<file path="src/rtl/spi_pkg.sv">
// Shared constants and state encoding for the SPI receive slave.
package spi_pkg;
   localparam int SPI_MODE       = 0;
   localparam int DEFAULT_DATA_W = 8;

   typedef enum logic {
      ST_IDLE  = 1'b0,
      ST_SHIFT = 1'b1
   } spi_state_e;
endpackage

</file>
<file path="src/rtl/spi_slave_rx_if.sv">
// Pin-level SPI lines plus the received-word stream and status flags.
interface spi_slave_rx_if
   import spi_pkg::*;
#(
   parameter int DATA_W = DEFAULT_DATA_W
);
   logic              spi_sclk;
   logic              spi_ss_n;
   logic              spi_mosi;
   logic              spi_miso;
   logic [DATA_W-1:0] rx_data;
   logic              rx_valid;
   logic              rx_ready;
   logic              overrun;
   logic              frame_err;
   logic [7:0]        word_count;

   modport slave (
      input  spi_sclk, spi_ss_n, spi_mosi, rx_ready,
      output spi_miso, rx_data, rx_valid, overrun, frame_err, word_count
   );

   modport master (
      output spi_sclk, spi_ss_n, spi_mosi, rx_ready,
      input  spi_miso, rx_data, rx_valid, overrun, frame_err, word_count
   );
endinterface

</file>
<file path="src/rtl/spi_rx_fifo.sv">
// Small first-word-fall-through buffer; head reads as zero while empty.
module spi_rx_fifo #(
   parameter int DATA_W = 8,
   parameter int DEPTH  = 4
) (
   input  logic              clk,
   input  logic              srst,
   input  logic              push_i,
   input  logic [DATA_W-1:0] wdata_i,
   input  logic              pop_i,
   output logic              full_o,
   output logic              empty_o,
   output logic [DATA_W-1:0] rdata_o
);
   localparam int AW = (DEPTH > 1) ? $clog2(DEPTH) : 1;

   logic [DATA_W-1:0] mem_q [DEPTH];
   logic [AW-1:0]     wr_ptr_q;
   logic [AW-1:0]     rd_ptr_q;
   logic [AW:0]       count_q;
   logic              push_ok;
   logic              pop_ok;

   assign full_o  = (count_q == (AW+1)'(DEPTH));
   assign empty_o = (count_q == '0);
   assign pop_ok  = pop_i && !empty_o;
   // A full buffer still accepts a push when a pop frees a slot in the same cycle.
   assign push_ok = push_i && (!full_o || pop_ok);
   assign rdata_o = empty_o ? '0 : mem_q[rd_ptr_q];

   always_ff @(posedge clk) begin
      if (push_ok) begin
         mem_q[wr_ptr_q] <= wdata_i;
      end
   end

   always_ff @(posedge clk) begin
      if (srst) begin
         wr_ptr_q <= '0;
         rd_ptr_q <= '0;
         count_q  <= '0;
      end else begin
         if (push_ok) wr_ptr_q <= wr_ptr_q + 1'b1;
         if (pop_ok)  rd_ptr_q <= rd_ptr_q + 1'b1;
         case ({push_ok, pop_ok})
            2'b10:   count_q <= count_q + 1'b1;
            2'b01:   count_q <= count_q - 1'b1;
            default: count_q <= count_q;
         endcase
      end
   end
endmodule

</file>
<file path="src/rtl/spi_slave_rx.sv">
// Mode-0 SPI receive-only slave: synchronizes the pins, deserializes words MSB first
// and queues them for a valid/ready consumer.
module spi_slave_rx
   import spi_pkg::*;
#(
   parameter int DATA_W      = DEFAULT_DATA_W,
   parameter int SYNC_STAGES = 2,
   parameter int FIFO_DEPTH  = 4
) (
   input  logic          CLOCK_50,
   input  logic          reset,
   spi_slave_rx_if.slave bus
);
   localparam int CNT_W = (DATA_W > 2) ? $clog2(DATA_W) : 1;

   logic [SYNC_STAGES-1:0] sclk_sync_q;
   logic [SYNC_STAGES-1:0] ss_sync_q;
   logic [SYNC_STAGES-1:0] mosi_sync_q;
   logic [SYNC_STAGES-1:0] flush_q;
   logic                   sclk_prev_q;
   logic                   armed_q;
   logic                   sclk_s, ss_s, mosi_s, sclk_rise;

   spi_state_e        state_q, state_d;
   logic [CNT_W-1:0]  bit_cnt_q, bit_cnt_d;
   logic [DATA_W-1:0] shift_q, shift_d;
   logic              frame_err_q, frame_err_d;
   logic              overrun_q;
   logic [7:0]        word_cnt_q;
   logic              push, pop, fifo_full, fifo_empty;

   assign sclk_s    = sclk_sync_q[SYNC_STAGES-1];
   assign ss_s      = ss_sync_q[SYNC_STAGES-1];
   assign mosi_s    = mosi_sync_q[SYNC_STAGES-1];
   assign sclk_rise = sclk_s && !sclk_prev_q;

   // flush_q marks when the synchronizers hold real pin samples rather than reset
   // values, so a select held low across reset cannot start a word.
   always_ff @(posedge CLOCK_50) begin
      if (reset) begin
         sclk_sync_q <= '0;
         ss_sync_q   <= '1;
         mosi_sync_q <= '0;
         flush_q     <= '0;
         sclk_prev_q <= 1'b0;
         armed_q     <= 1'b0;
      end else begin
         sclk_sync_q <= {sclk_sync_q[SYNC_STAGES-2:0], bus.spi_sclk};
         ss_sync_q   <= {ss_sync_q[SYNC_STAGES-2:0], bus.spi_ss_n};
         mosi_sync_q <= {mosi_sync_q[SYNC_STAGES-2:0], bus.spi_mosi};
         flush_q     <= {flush_q[SYNC_STAGES-2:0], 1'b1};
         sclk_prev_q <= sclk_s;
         if (flush_q[SYNC_STAGES-1] && ss_s) armed_q <= 1'b1;
      end
   end

   always_comb begin
      state_d     = state_q;
      bit_cnt_d   = bit_cnt_q;
      shift_d     = shift_q;
      frame_err_d = 1'b0;
      push        = 1'b0;
      case (state_q)
         ST_IDLE: begin
            if (armed_q && !ss_s) begin
               state_d   = ST_SHIFT;
               bit_cnt_d = '0;
               shift_d   = '0;
            end
         end
         ST_SHIFT: begin
            if (ss_s) begin
               state_d     = ST_IDLE;
               frame_err_d = (bit_cnt_q != '0);
               bit_cnt_d   = '0;
            end else if (sclk_rise) begin
               shift_d = {shift_q[DATA_W-2:0], mosi_s};
               if (bit_cnt_q == CNT_W'(DATA_W-1)) begin
                  push      = 1'b1;
                  bit_cnt_d = '0;
               end else begin
                  bit_cnt_d = bit_cnt_q + 1'b1;
               end
            end
         end
         default: state_d = ST_IDLE;
      endcase
   end

   always_ff @(posedge CLOCK_50) begin
      if (reset) begin
         state_q     <= ST_IDLE;
         bit_cnt_q   <= '0;
         shift_q     <= '0;
         frame_err_q <= 1'b0;
         overrun_q   <= 1'b0;
         word_cnt_q  <= '0;
      end else begin
         state_q     <= state_d;
         bit_cnt_q   <= bit_cnt_d;
         shift_q     <= shift_d;
         frame_err_q <= frame_err_d;
         if (push && fifo_full && !pop) overrun_q <= 1'b1;
         if (push && (!fifo_full || pop)) word_cnt_q <= word_cnt_q + 1'b1;
      end
   end

   assign pop = !fifo_empty && bus.rx_ready;

   spi_rx_fifo #(
      .DATA_W (DATA_W),
      .DEPTH  (FIFO_DEPTH)
   ) u_fifo (
      .clk     (CLOCK_50),
      .srst    (reset),
      .push_i  (push),
      .wdata_i (shift_d),
      .pop_i   (pop),
      .full_o  (fifo_full),
      .empty_o (fifo_empty),
      .rdata_o (bus.rx_data)
   );

   assign bus.rx_valid   = !fifo_empty;
   assign bus.overrun    = overrun_q;
   assign bus.frame_err  = frame_err_q;
   assign bus.word_count = word_cnt_q;
   assign bus.spi_miso   = 1'b0;
endmodule
</file>
<file path="src/flat_wrapper.sv">
// flat-port wrapper written by rule: the top's interface ports become plain ports
module spi_slave_rx_flat import spi_pkg::*;
#(
   parameter int DATA_W      = DEFAULT_DATA_W,
   parameter int SYNC_STAGES = 2,
   parameter int FIFO_DEPTH  = 4
)
  (CLOCK_50, reset, bus_spi_sclk, bus_spi_ss_n, bus_spi_mosi, bus_rx_ready, bus_spi_miso, bus_rx_data, bus_rx_valid, bus_overrun, bus_frame_err, bus_word_count);
  spi_slave_rx_if #(.DATA_W(DATA_W)) bus_i ();
  input  logic CLOCK_50;
  input  logic reset;
  input wire logic [$bits(bus_i.spi_sclk)-1:0] bus_spi_sclk;
  input wire logic [$bits(bus_i.spi_ss_n)-1:0] bus_spi_ss_n;
  input wire logic [$bits(bus_i.spi_mosi)-1:0] bus_spi_mosi;
  input wire logic [$bits(bus_i.rx_ready)-1:0] bus_rx_ready;
  output wire logic [$bits(bus_i.spi_miso)-1:0] bus_spi_miso;
  output wire logic [$bits(bus_i.rx_data)-1:0] bus_rx_data;
  output wire logic [$bits(bus_i.rx_valid)-1:0] bus_rx_valid;
  output wire logic [$bits(bus_i.overrun)-1:0] bus_overrun;
  output wire logic [$bits(bus_i.frame_err)-1:0] bus_frame_err;
  output wire logic [$bits(bus_i.word_count)-1:0] bus_word_count;
  assign bus_i.spi_sclk = bus_spi_sclk;
  assign bus_i.spi_ss_n = bus_spi_ss_n;
  assign bus_i.spi_mosi = bus_spi_mosi;
  assign bus_i.rx_ready = bus_rx_ready;
  assign bus_spi_miso = bus_i.spi_miso;
  assign bus_rx_data = bus_i.rx_data;
  assign bus_rx_valid = bus_i.rx_valid;
  assign bus_overrun = bus_i.overrun;
  assign bus_frame_err = bus_i.frame_err;
  assign bus_word_count = bus_i.word_count;
  spi_slave_rx #(.DATA_W(DATA_W), .SYNC_STAGES(SYNC_STAGES), .FIFO_DEPTH(FIFO_DEPTH)) u_core (.CLOCK_50(CLOCK_50), .reset(reset), .bus(bus_i));
endmodule
</file>
<file path="config.mk">
export PLATFORM = asap7
export DESIGN_NAME = spi_slave_rx_flat
export DESIGN_NICKNAME = d
export VERILOG_FILES = /design/src/rtl/spi_pkg.sv /design/src/rtl/spi_slave_rx_if.sv /design/src/rtl/spi_rx_fifo.sv /design/src/rtl/spi_slave_rx.sv /design/src/flat_wrapper.sv
export SDC_FILE = /design/constraint.sdc
export NUM_CORES = 1
export LEC_CHECK = 0
export ABC_AREA = 1
export BUFFER_PORTS_ARGS = -buffer_cell BUFx2_ASAP7_75t_R
export CAP_MARGIN = 20
export CORE_MARGIN = 1
export CORE_UTILIZATION = 35
export CORNER = WC
export DETAILED_ROUTE_END_ITERATION = 16
export HOLD_SLACK_MARGIN = 3.0
export PLACE_DENSITY_LB_ADDON = 0.15
export RECOVER_POWER = 25
export SLEW_MARGIN = 20
export SYNTH_ARGS = -nofsm -noshare
export SYNTH_HDL_FRONTEND = slang
export SYNTH_SLANG_ARGS = --single-unit
export TNS_END_PERCENT = 1
</file>
<file path="constraint.sdc">
# times in ps, capacitances in fF
create_clock -name CLOCK_50 -period 470 [get_ports CLOCK_50]
set_input_delay 47 -clock CLOCK_50 [delete_from_list [all_inputs] [get_ports CLOCK_50]]
set_output_delay 47 -clock CLOCK_50 [all_outputs]
set_load 1 [all_outputs]
</file>
==> results.tsv, run 1 <==
metric	value	unit
worst-endpoint-required	542	ps
syn_nets	365	
die_height	13.7	um
finalInstanceArea	53.6	um2
rsz_0062_raised_after_global_routing	false	
achievable-frequency	2.26	GHz
slew_headroom	48.8	%
final-seq-area	21.3	um2
setup-violations-final	0	
vias	2970	
final.setup.worst_slack	28.4	ps
cp_slowest_cell	DFFHQNx1	
via_per_inst	6.16	
syn_area	47.6	um2
hold_path_class	in -> reg	
routed-wl-m3	412	um
critical-path-top-delay-family	simple AND/OR/NAND/NOR gates	
slowest_delay	104	ps
post_synthesis_sequential_area_ratio	44.7	%
p_int	0.252	mW
place_hpwl	601	um
total_leakage_power	654	nW
p_per_area	6620	nW/um2
postCtsSetupRepairBufs	0	
cts_tree	done	
report.power.total	0.355	mW
synthesis.instances	359	
clk_pin_slew_worst_paths	37	ps
clockRootBuffer	BUFx4	
drc	0	
fin_crit_sh	94.0	%
number_of_buffers_inserted_during_clock_tree_synthesis	9	
finalHoldViolCount	0	
netSwitchingFraction	28.8	%
non_filler_instances	482	
floorplan.initialDensity	36.2	%
synth.lib_cells_used.distinct	26	
ys.warnings.count	1	
min_period	442	ps
timing.clock.skew	6.67	ps
core_area	132	um2
clock_path_buffers	2	
multiInputGateArea	22.7	um2
n_fill_cell	667	
critical_path_class	reg -> reg	
die_width	13.7	um
clock_latency	93	ps
power.net_switching	0.102	mW
final-max-slew-violation-count	0	
boundaryPins	26	
combPwrFrac	23.1	%
postRouteAntennaNets	0	
gr-total-overflow	0	
wl_per_cell	1.78	um
placed_cells_incl_taps	461	
antenna_cells_inserted	0	
fin_hold_ws	9.31	ps
drive_above_1_share	22.1	%
pwr-share-clk	32.7	%
critical_path.cell_chain	NOR2x1 -> NAND2x2 -> NOR2x2 -> NAND2x2 -> BUFx3 -> NOR2x1 -> NAND2x1 -> AND3x2	
timing_worst_slew_pin_value	164	ps
critical_path.max_fanout	8	
std_cell_rows	42	
drt-initial-drc-count	27	
synth.avg_cell_area	0.133	um2
dr_wl_m4	54	um
detail_route.first_pass.iterations	4	
grt_pass1_vias	2820	
arrival	513	ps
globalRouteTotalUtil	6.16	%
worst-r2r-setup-slack	28	ps
grt_pass1_wl	1400	um
number_of_register_bits_inferred_by_synthesis	73	
sum_of_negative_setup_slack	0	ps
sink_count	73	
io_buffer_count	24	
synthToLayoutAreaGrowth	12.5	%
outcome	finished clean	
seq_power_share	44.3	%
placedInstanceArea	51.2	um2
path_buf_inv	1	
gp_routability_congestion	0.527	
startpoint_type	flop	
maxCapViolCount	0	
kind_of_end_point_of_the_critical_path	flop	
cts_h_tree_depth	3	
detailedPlace.worstSlack	14.6	ps
postLayoutCoreUtil	40.7	%
route.layer.m2.wl	375	um
ir_worst_vdd	2500	uV
grt_start_max_net_pins	20	
fp.dieArea	187	um2
final_net_count	399	
drt_wl_total	859	um
Yosys cell counts:
cell type,instances,area share [%]
AO21x1,76,14
DFFHQNx1,73,45
INVx1,38,3.5
OAI21x1,37,9.1
NOR2x1,28,5.1
AOI21x1,15,3.7
NAND2x1,15,2.8
BUFx2,14,2.1
AND3x1,11,2.0
AND2x2,8,1.5
AOI22x1,8,2.4
OR3x1,6,1.1
NAND2x2,5,1.5
NOR2x2,4,1.2
OA21x2,4,0.86
BUFx6f,3,0.92
AND3x2,2,0.43
INVx3,2,0.31
NAND3x1,2,0.67
OR2x2,2,0.37
AND2x4,1,0.31
AOI211x1,1,0.37
BUFx12f,1,0.55
INVx2,1,0.12
TIELOx1,1,0.092
XOR2x2,1,0.34
sequential cells by signal, summed over array words and instances (netlist names), named ones only:
name,cells
u_core.u_fifo.count_q,3
u_core.bus.overrun,1
u_core.u_fifo.mem_q,32
u_core.shift_q,8
u_core.u_fifo.wr_ptr_q,2
u_core.bit_cnt_q,3
u_core.mosi_sync_q,2
u_core.u_fifo.rd_ptr_q,2
u_core.sclk_prev_q,1
u_core.flush_q,2
u_core.ss_sync_q,2
u_core.bus.frame_err,1
u_core.sclk_sync_q,2
u_core.bus.word_count,8
u_core.armed_q,1
u_core.state_q,1
metal layers:
| layer | global-route usage [%] | share of wire (%) | vias up |
|---|---|---|---|
| M7 | 0 | 0 | - |
| M6 | 0 | 0 | 0 |
| M5 | 1.64 | 1.7 | 0 |
| M4 | 2.98 | 6.3 | 16 |
| M3 | 11.4 | 48 | 92 |
| M2 | 14.3 | 44 | 1604 |
| M1 | - | - | 1258 |
cells by family after synthesis:
family | Yosys count | share of synthesized area, %
flops | 73 | 44.7
xor+xnor | 1 | 0.337
simple gates | 84 | 17.0
other cells | 1 | 0.0918
compound gates | 141 | 30.4
buf+inv | 59 | 7.53
worst register-to-register path: cells and delay by family (launching register included):
kind / cells / stage delay, ps
buf+inv: 1 / 54
simple gates: 7 / 264
flops: 1 / 104
power groups by stage:
stage	clock, mW	sequential, mW	combinational, mW
final	0.116	0.157	0.0819
after global routing	0.122	0.157	0.0880
after CTS	0.118	0.157	0.0837
after detailed placement	0	0.163	0.0833
after global placement	0	0.163	0.0827
after floorplan	0	0.163	0.0576
worst paths after layout:
check | start | endpoint | depth (start not counted)
max | u_core.state_q | u_core.bus.word_count[2] | 8
min | reset | u_core.u_fifo.count_q[2] | 4
max reg2reg | u_core.state_q | u_core.bus.word_count[2] | 8
min reg2reg | u_core.ss_sync_q[0] | u_core.ss_sync_q[1] | 1
cell type report:
cell class	count	area share [%]
tie cells	1	0.0816
multi-input cells	226	42.4
well taps	84	4.57
inverters	41	3.51
clock buffers	14	3.72
clock inverters	2	0.272
repair buffers	41	5.76
flip-flops and latches	73	39.7
repair_timing:
item                                   in CTS  in global routing
hold buffers                                3                  2
gates resized for setup                     1                  2
endpoints found under the hold margin       3                  2
setup endpoints to repair                   1                  8
gates cloned                                0                  0
cell usage in the layout (no fill, tap or decap), types with 8 or more instances in the layout:
cell | netlist | routed
AND2x2 | 8 | 8
AND3x1 | 11 | 11
AO21x1 | 76 | 76
AOI21x1 | 15 | 15
AOI22x1 | 8 | 8
BUFx2 | 14 | 38
BUFx4 | 0 | 9
DFFHQNx1 | 73 | 73
INVx1 | 38 | 37
NAND2x1 | 15 | 15
NOR2x1 | 28 | 28
OAI21x1 | 37 | 37
Power figures use the tool's default switching activity.
==> inputs of run 2 (changes only) <==
--- a/config.mk
+++ b/config.mk
@@ -12,6 +12,7 @@
 export CORE_UTILIZATION = 35
 export CORNER = WC
 export DETAILED_ROUTE_END_ITERATION = 16
+export GPL_TIMING_DRIVEN = 0
 export HOLD_SLACK_MARGIN = 3.0
 export PLACE_DENSITY_LB_ADDON = 0.15
 export RECOVER_POWER = 25
==> results.tsv, run 2 (synthesis gave the netlist of run 1 again) <==
metric	value	unit	change
arrival	404	ps	was 513 ps
core_area	132	um2	unchanged
drive_above_1_share	24.3	%	was 22.1%
globalRouteTotalUtil	6.12	%	was 6.16%
timing.clock.skew	5.67	ps	was 6.67 ps
final_common_cell	AO21x1		unchanged
drt-initial-drc-count	25		was 27
place_hpwl	617	um	was 601 um
flip_flop_count_of_the_largest_register_all_copies_and_words_added	32		unchanged
worst-r2r-setup-slack	19	ps	was 28 ps
timing_worst_slew_pin_value	138	ps	was 164 ps
sink_count	73		unchanged
grt_start_max_net_pins	13		was 20
cts_tree	done		unchanged
crit-reg2reg-capture	u_core.u_fifo.wr_ptr_q[1]		was u_core.bus.word_count[2]
clockRootBuffer	BUFx4		unchanged
fin_crit_sh	96.0	%	was 94.0%
critical_path_class	reg -> out		was reg -> reg
min_period	451	ps	was 442 ps
postRouteAntennaNets	0		unchanged
drc	0		unchanged
number_of_buffers_inserted_during_clock_tree_synthesis	9		unchanged
clock_path_buffers	2		unchanged
n_fill_cell	690		was 667
setup-violations-final	0		unchanged
finalHoldViolCount	0		unchanged
critical_path.cell_chain	BUFx2 -> BUFx3 -> AO21x1 -> AO21x1 -> AOI21x1 -> BUFx2		was NOR2x1 -> NAND2x2 -> NOR2x2 -> NAND2x2 -> BUFx3 -> NOR2x1 -> NAND2x1 -> AND3x2
die_width	13.7	um	unchanged
io_buffer_count	24		unchanged
wl_per_cell	1.74	um	was 1.78 um
ff2ff_path_depth	8		unchanged
layout.cells.most_common_list	AO21x1, DFFHQNx1, BUFx2		unchanged
worst_hold_path.endpoint	u_core.ss_sync_q[0]		was u_core.u_fifo.count_q[2]
worst-endpoint-required	423	ps	was 542 ps
gr-total-overflow	0		unchanged
kind_of_end_point_of_the_critical_path	output pin		was flop
hold_path_depth	3		was 4
achievable-frequency	2.22	GHz	was 2.26 GHz
total_leakage_power	690	nW	was 654 nW
p_per_area	6540	nW/um2	was 6620 nW/um2
critical_path.max_fanout	10		was 8
die_height	13.7	um	unchanged
slowest_delay	98	ps	was 104 ps
hold_path_class	in -> reg		unchanged
ir_worst_vdd	1640	uV	was 2500 uV
largest_register	u_core.u_fifo.mem_q		unchanged
rr_startpoint	u_core.ss_sync_q[1]		was u_core.state_q
cp_slowest_cell	DFFHQNx1		unchanged
cts_h_tree_depth	3		unchanged
floorplan.initialDensity	36.2	%	unchanged
maxCapViolCount	0		unchanged
fin_hold_ws	11.4	ps	was 9.31 ps
drt_wl_total	855	um	was 859 um
slew_headroom	56.9	%	was 48.8%
final-max-slew-violation-count	0		unchanged
vias	3054		was 2,970
detailedPlace.worstSlack	18.6	ps	was 14.6 ps
fp.dieArea	187	um2	unchanged
grt_pass1_wl	1400	um	about the same
rsz_0062_raised_after_global_routing	true		was false
std_cell_rows	42		unchanged
holdCritStartpoint	bus_spi_ss_n		was reset
grt_pass1_vias	2940		was 2,820
synthToLayoutAreaGrowth	14.8	%	was 12.5%
startpoint_type	flop		unchanged
final_net_count	408		was 399
final.setup.worst_slack	18.6	ps	was 28.4 ps
outcome	finished clean		unchanged
clock_latency	92	ps	was 93 ps
detail_route.first_pass.iterations	3		was 4
gp_routability_congestion	0.519		was 0.527
sum_of_negative_setup_slack	0	ps	unchanged
clk_pin_slew_worst_paths	35	ps	was 37 ps
boundaryPins	26		unchanged
antenna_cells_inserted	0		unchanged
via_per_inst	6.22		was 6.16
run 2: changes by cell type in the layout (fill, tap and decap cells not counted):
| cell | before | now |
|---|---|---|
| BUFx2 | 38 | 43 |
| BUFx6f | 1 | 3 |
| BUFx12f | 0 | 1 |
| BUFx3 | 2 | 3 |
| INVx1 | 37 | 36 |
| INVx2 | 2 | 3 |
| NOR2x1 | 28 | 27 |
| NOR2x2 | 4 | 5 |
run 2: worst max path at each step:
| stage | startpoint | end | slack (ps) | cells after the start |
|---|---|---|---|---|
| 2_1_floorplan | u_core.ss_sync_q[1] | u_core.u_fifo.mem_q[3][6] | 55 | 9 |
| 3_3_place_gp | u_core.ss_sync_q[1] | u_core.u_fifo.mem_q[3][6] | 22 | 9 |
| 3_5_place_dp | u_core.ss_sync_q[1] | u_core.u_fifo.wr_ptr_q[1] | 19 | 8 |
| 4_1_cts | flop | bus_rx_data[5] | 3 | 6 |
| 5_1_grt | u_core.ss_sync_q[1] | u_core.u_fifo.wr_ptr_q[1] | -0.1 | 8 |
| 6_report | flop | bus_rx_data[5] | 19 | 6 |
run 2: cell type report:
cell class              count  area (um2)  area share (%)
plain buffers              18        1.76            3.22
inverters                  41        1.90            3.46
flip-flops and latches     73        21.3            38.9
multi-input cells         226        22.8            41.7
clock buffers              14        2.00            3.65
clock inverters             2       0.146           0.267
tie cells                   1      0.0437          0.0800
repair buffers             32        2.33            4.26
well taps                  84        2.45            4.48
run 2: worst max-delay path, delay by kind of cell, from the launching register on:
| family | cells | cell delay, ps |
|---|---|---|
| buf+inv | 3 | 122 |
| flops | 1 | 98 |
| compound gates | 3 | 91 |
run 2: per-layer routing:
layer | up-vias | global-route usage, % | routed length (um)
M7 | - | 0 | 0
M6 | 0 | 0 | 0
M5 | 2 | 2.16 | 20
M4 | 21 | 2.59 | 53
M3 | 100 | 11.3 | 401
M2 | 1655 | 14.1 | 379
M1 | 1276 | - | -
run 2: power breakdown:
part	total (mW)	internal, mW	switching (mW)
Clock	0.116	0.0649	0.0513
Sequential	0.157	0.152	0.00491
Combinational	0.0843	0.0370	0.0468
Total	0.358	0.254	0.103
run 2: repair_timing:
item | in CTS | in global routing
endpoints found under the setup margin | 8 | 17
hold buffers | 4 | 2
setup buffers | 2 | 0
gates resized for setup | 1 | 5
hold endpoints to repair | 4 | 2
run 2: per-stage QoR:
| step | instances | utilization (%) | cell area (um2) | total power, mW |
|---|---|---|---|---|
| 5_1_grt | 491 | 41.6 | 54.7 | 0.371 |
| 4_1_cts | 489 | 41.4 | 54.4 | 0.360 |
| 3_5_place_dp | 467 | 39.4 | 51.8 | 0.246 |
| 3_3_place_gp | 467 | 39.4 | 51.8 | 0.245 |
| 2_1_floorplan | 359 | - | 47.6 | 0.221 |
| 6_report | 491 | 41.6 | 54.7 | 0.358 |
==> inputs of run 3 (changes only) <==
--- a/config.mk
+++ b/config.mk
@@ -9,12 +9,12 @@
 export BUFFER_PORTS_ARGS = -buffer_cell BUFx2_ASAP7_75t_R
 export CAP_MARGIN = 20
 export CORE_MARGIN = 1
-export CORE_UTILIZATION = 35
+export CORE_UTILIZATION = 45
 export CORNER = WC
+export CTS_CLUSTER_SIZE = 20
 export DETAILED_ROUTE_END_ITERATION = 16
 export GPL_TIMING_DRIVEN = 0
 export HOLD_SLACK_MARGIN = 3.0
-export PLACE_DENSITY_LB_ADDON = 0.15
 export RECOVER_POWER = 25
 export SLEW_MARGIN = 20
 export SYNTH_ARGS = -nofsm -noshare
==> results.tsv, run 3 (synthesis gave the netlist of run 1 again) <==
metric	value	unit	change
slowest_delay	121	ps	was 98 ps
largest_register	u_core.u_fifo.mem_q		unchanged
clock_latency	99	ps	was 92 ps
maxCapViolCount	0		unchanged
vias	3021		was 3,054
postLayoutCoreUtil	53.4	%	was 41.6%
fin_hold_ws	20.5	ps	was 11.4 ps
arrival	535	ps	was 404 ps
path_buf_inv	1		was 3
grt_start_max_net_pins	13		unchanged
gp_routability_congestion	0.548		was 0.519
detailedPlace.worstSlack	21.2	ps	was 18.6 ps
critical-path-top-delay-family	simple AND/OR/NAND/NOR gates		was buffers and inverters
placed_cells_incl_taps	457		was 467
finalInstanceArea	54.7	um2	about the same
ir_worst_vdd	3420	uV	was 1640 uV
total_leakage_power	698	nW	was 690 nW
report.power.total	0.362	mW	was 0.358 mW
critical_path.max_fanout	9		was 10
wl_per_cell	1.65	um	was 1.74 um
timing.clock.skew	10.5	ps	was 5.67 ps
timing_worst_slew_pin_value	135	ps	was 138 ps
final_common_cell	AO21x1		unchanged
drc	0		unchanged
cp_slowest_cell	DFFHQNx1		unchanged
n_fill_cell	537		was 690
kind_of_end_point_of_the_critical_path	flop		was output pin
finalHoldViolCount	0		unchanged
sum_of_negative_setup_slack	0	ps	unchanged
p_per_area	6620	nW/um2	was 6540 nW/um2
synthToLayoutAreaGrowth	14.9	%	was 14.8%
std_cell_rows	37		was 42
flip_flop_count_of_the_largest_register_all_copies_and_words_added	32		unchanged
place_hpwl	592	um	was 617 um
layout.cells.most_common_list	AO21x1, DFFHQNx1, BUFx2		unchanged
final_net_count	411		was 408
startpoint_type	flop		unchanged
postRouteAntennaNets	0		unchanged
drt_wl_total	799	um	was 855 um
globalRouteTotalUtil	6.93	%	was 6.12%
achievable-frequency	2.17	GHz	was 2.22 GHz
worst-endpoint-required	544	ps	was 423 ps
min_period	461	ps	was 451 ps
die_width	12.3	um	was 13.7 um
clk_pin_slew_worst_paths	59	ps	was 35 ps
floorplan.initialDensity	46.5	%	was 36.2%
boundaryPins	26		unchanged
setup-violations-final	0		unchanged
slew_headroom	57.8	%	was 56.9%
cts_h_tree_depth	3		unchanged
rsz_0062_raised_after_global_routing	true		unchanged
detail_route.first_pass.iterations	3		unchanged
grt_pass1_wl	1320	um	was 1400 um
fp.dieArea	151	um2	was 187 um2
grt_pass1_vias	2878		was 2,940
fin_crit_sh	98.0	%	was 96.0%
final-max-slew-violation-count	0		unchanged
hold_path_class	in -> reg		unchanged
critical_path_class	reg -> reg		was reg -> out
clockRootBuffer	BUFx2		was BUFx4
non_filler_instances	483		was 491
core_area	102	um2	was 132 um2
placedInstanceArea	51.6	um2	was 51.8 um2
outcome	finished clean		unchanged
io_buffer_count	24		unchanged
gr-total-overflow	0		unchanged
clock_path_buffers	2		unchanged
via_per_inst	6.25		was 6.22
cts_tree	done		unchanged
number_of_buffers_inserted_during_clock_tree_synthesis	9		unchanged
drt-initial-drc-count	33		was 25
die_height	12.3	um	was 13.7 um
critical_path.cell_chain	INVx3 -> NOR2x2 -> NAND2x2 -> NOR2x2 -> NAND2x2 -> NOR2x2 -> NAND2x2 -> AND3x2		was BUFx2 -> BUFx3 -> AO21x1 -> AO21x1 -> AOI21x1 -> BUFx2
final.setup.worst_slack	9.40	ps	was 18.6 ps
antenna_cells_inserted	0		unchanged
sink_count	73		unchanged
drive_above_1_share	24.7	%	was 24.3%
-- run 3: cell types whose count changed in the layout (fill, tap and decap cells not counted) --
cell	change
BUFx3	+3
BUFx24	+1
BUFx2	+9
BUFx4	-9
BUFx4f	-2
BUFx10	+1
INVx3	-1
-- run 3: final timing paths --
kind                                to  slack [ps]  cells past startpoint                   from
max reg2reg  u_core.u_fifo.wr_ptr_q[1]           9                      8    u_core.ss_sync_q[1]
min reg2reg      u_core.mosi_sync_q[1]          66                      1  u_core.mosi_sync_q[0]
max          u_core.u_fifo.wr_ptr_q[1]           9                      8    u_core.ss_sync_q[1]
min              u_core.sclk_sync_q[0]          20                      4           bus_spi_sclk
-- run 3: area by class of cell --
| cell class | count | area, um2 | area share [%] |
|---|---|---|---|
| plain buffers | 18 | 1.79 | 3.28 |
| clock buffers | 14 | 2.14 | 3.91 |
| clock inverters | 1 | 0.0729 | 0.133 |
| inverters | 41 | 1.90 | 3.46 |
| multi-input cells | 226 | 22.8 | 41.6 |
| flip-flops and latches | 73 | 21.3 | 38.9 |
| well taps | 74 | 2.16 | 3.94 |
| tie cells | 1 | 0.0437 | 0.0799 |
| repair buffers | 35 | 2.57 | 4.69 |
-- run 3: metal layers --
metal  global-route usage [%]  up-vias  wire length [um]
M7                          0        -                 0
M6                          0        0                 0
M4                       2.15       24                40
M2                       15.2     1628               333
M3                       13.9       88               405
M5                       2.69        0                21
M1                          -     1281                 -
-- run 3: what timing repair did --
item	in CTS	in global routing
gates resized for setup	3	6
setup buffers	1	1
hold buffers	8	1
setup endpoints to repair	8	30
cloned	0	0
endpoints found under the hold margin	4	2
-- run 3: worst reg2reg max path: cells and delay by family, from the launching register on --
| kind | cells | stage delay [ps] |
|---|---|---|
| simple gates | 7 | 287 |
| flops | 1 | 121 |
| buf+inv | 1 | 29 |
-- run 3: power breakdown --
group,leakage (nW),switching [mW],internal (mW)
sequential,215,0.00484,0.152
combinational,441,0.0462,0.0376
clock,42.1,0.0511,0.0700
total,698,0.102,0.259
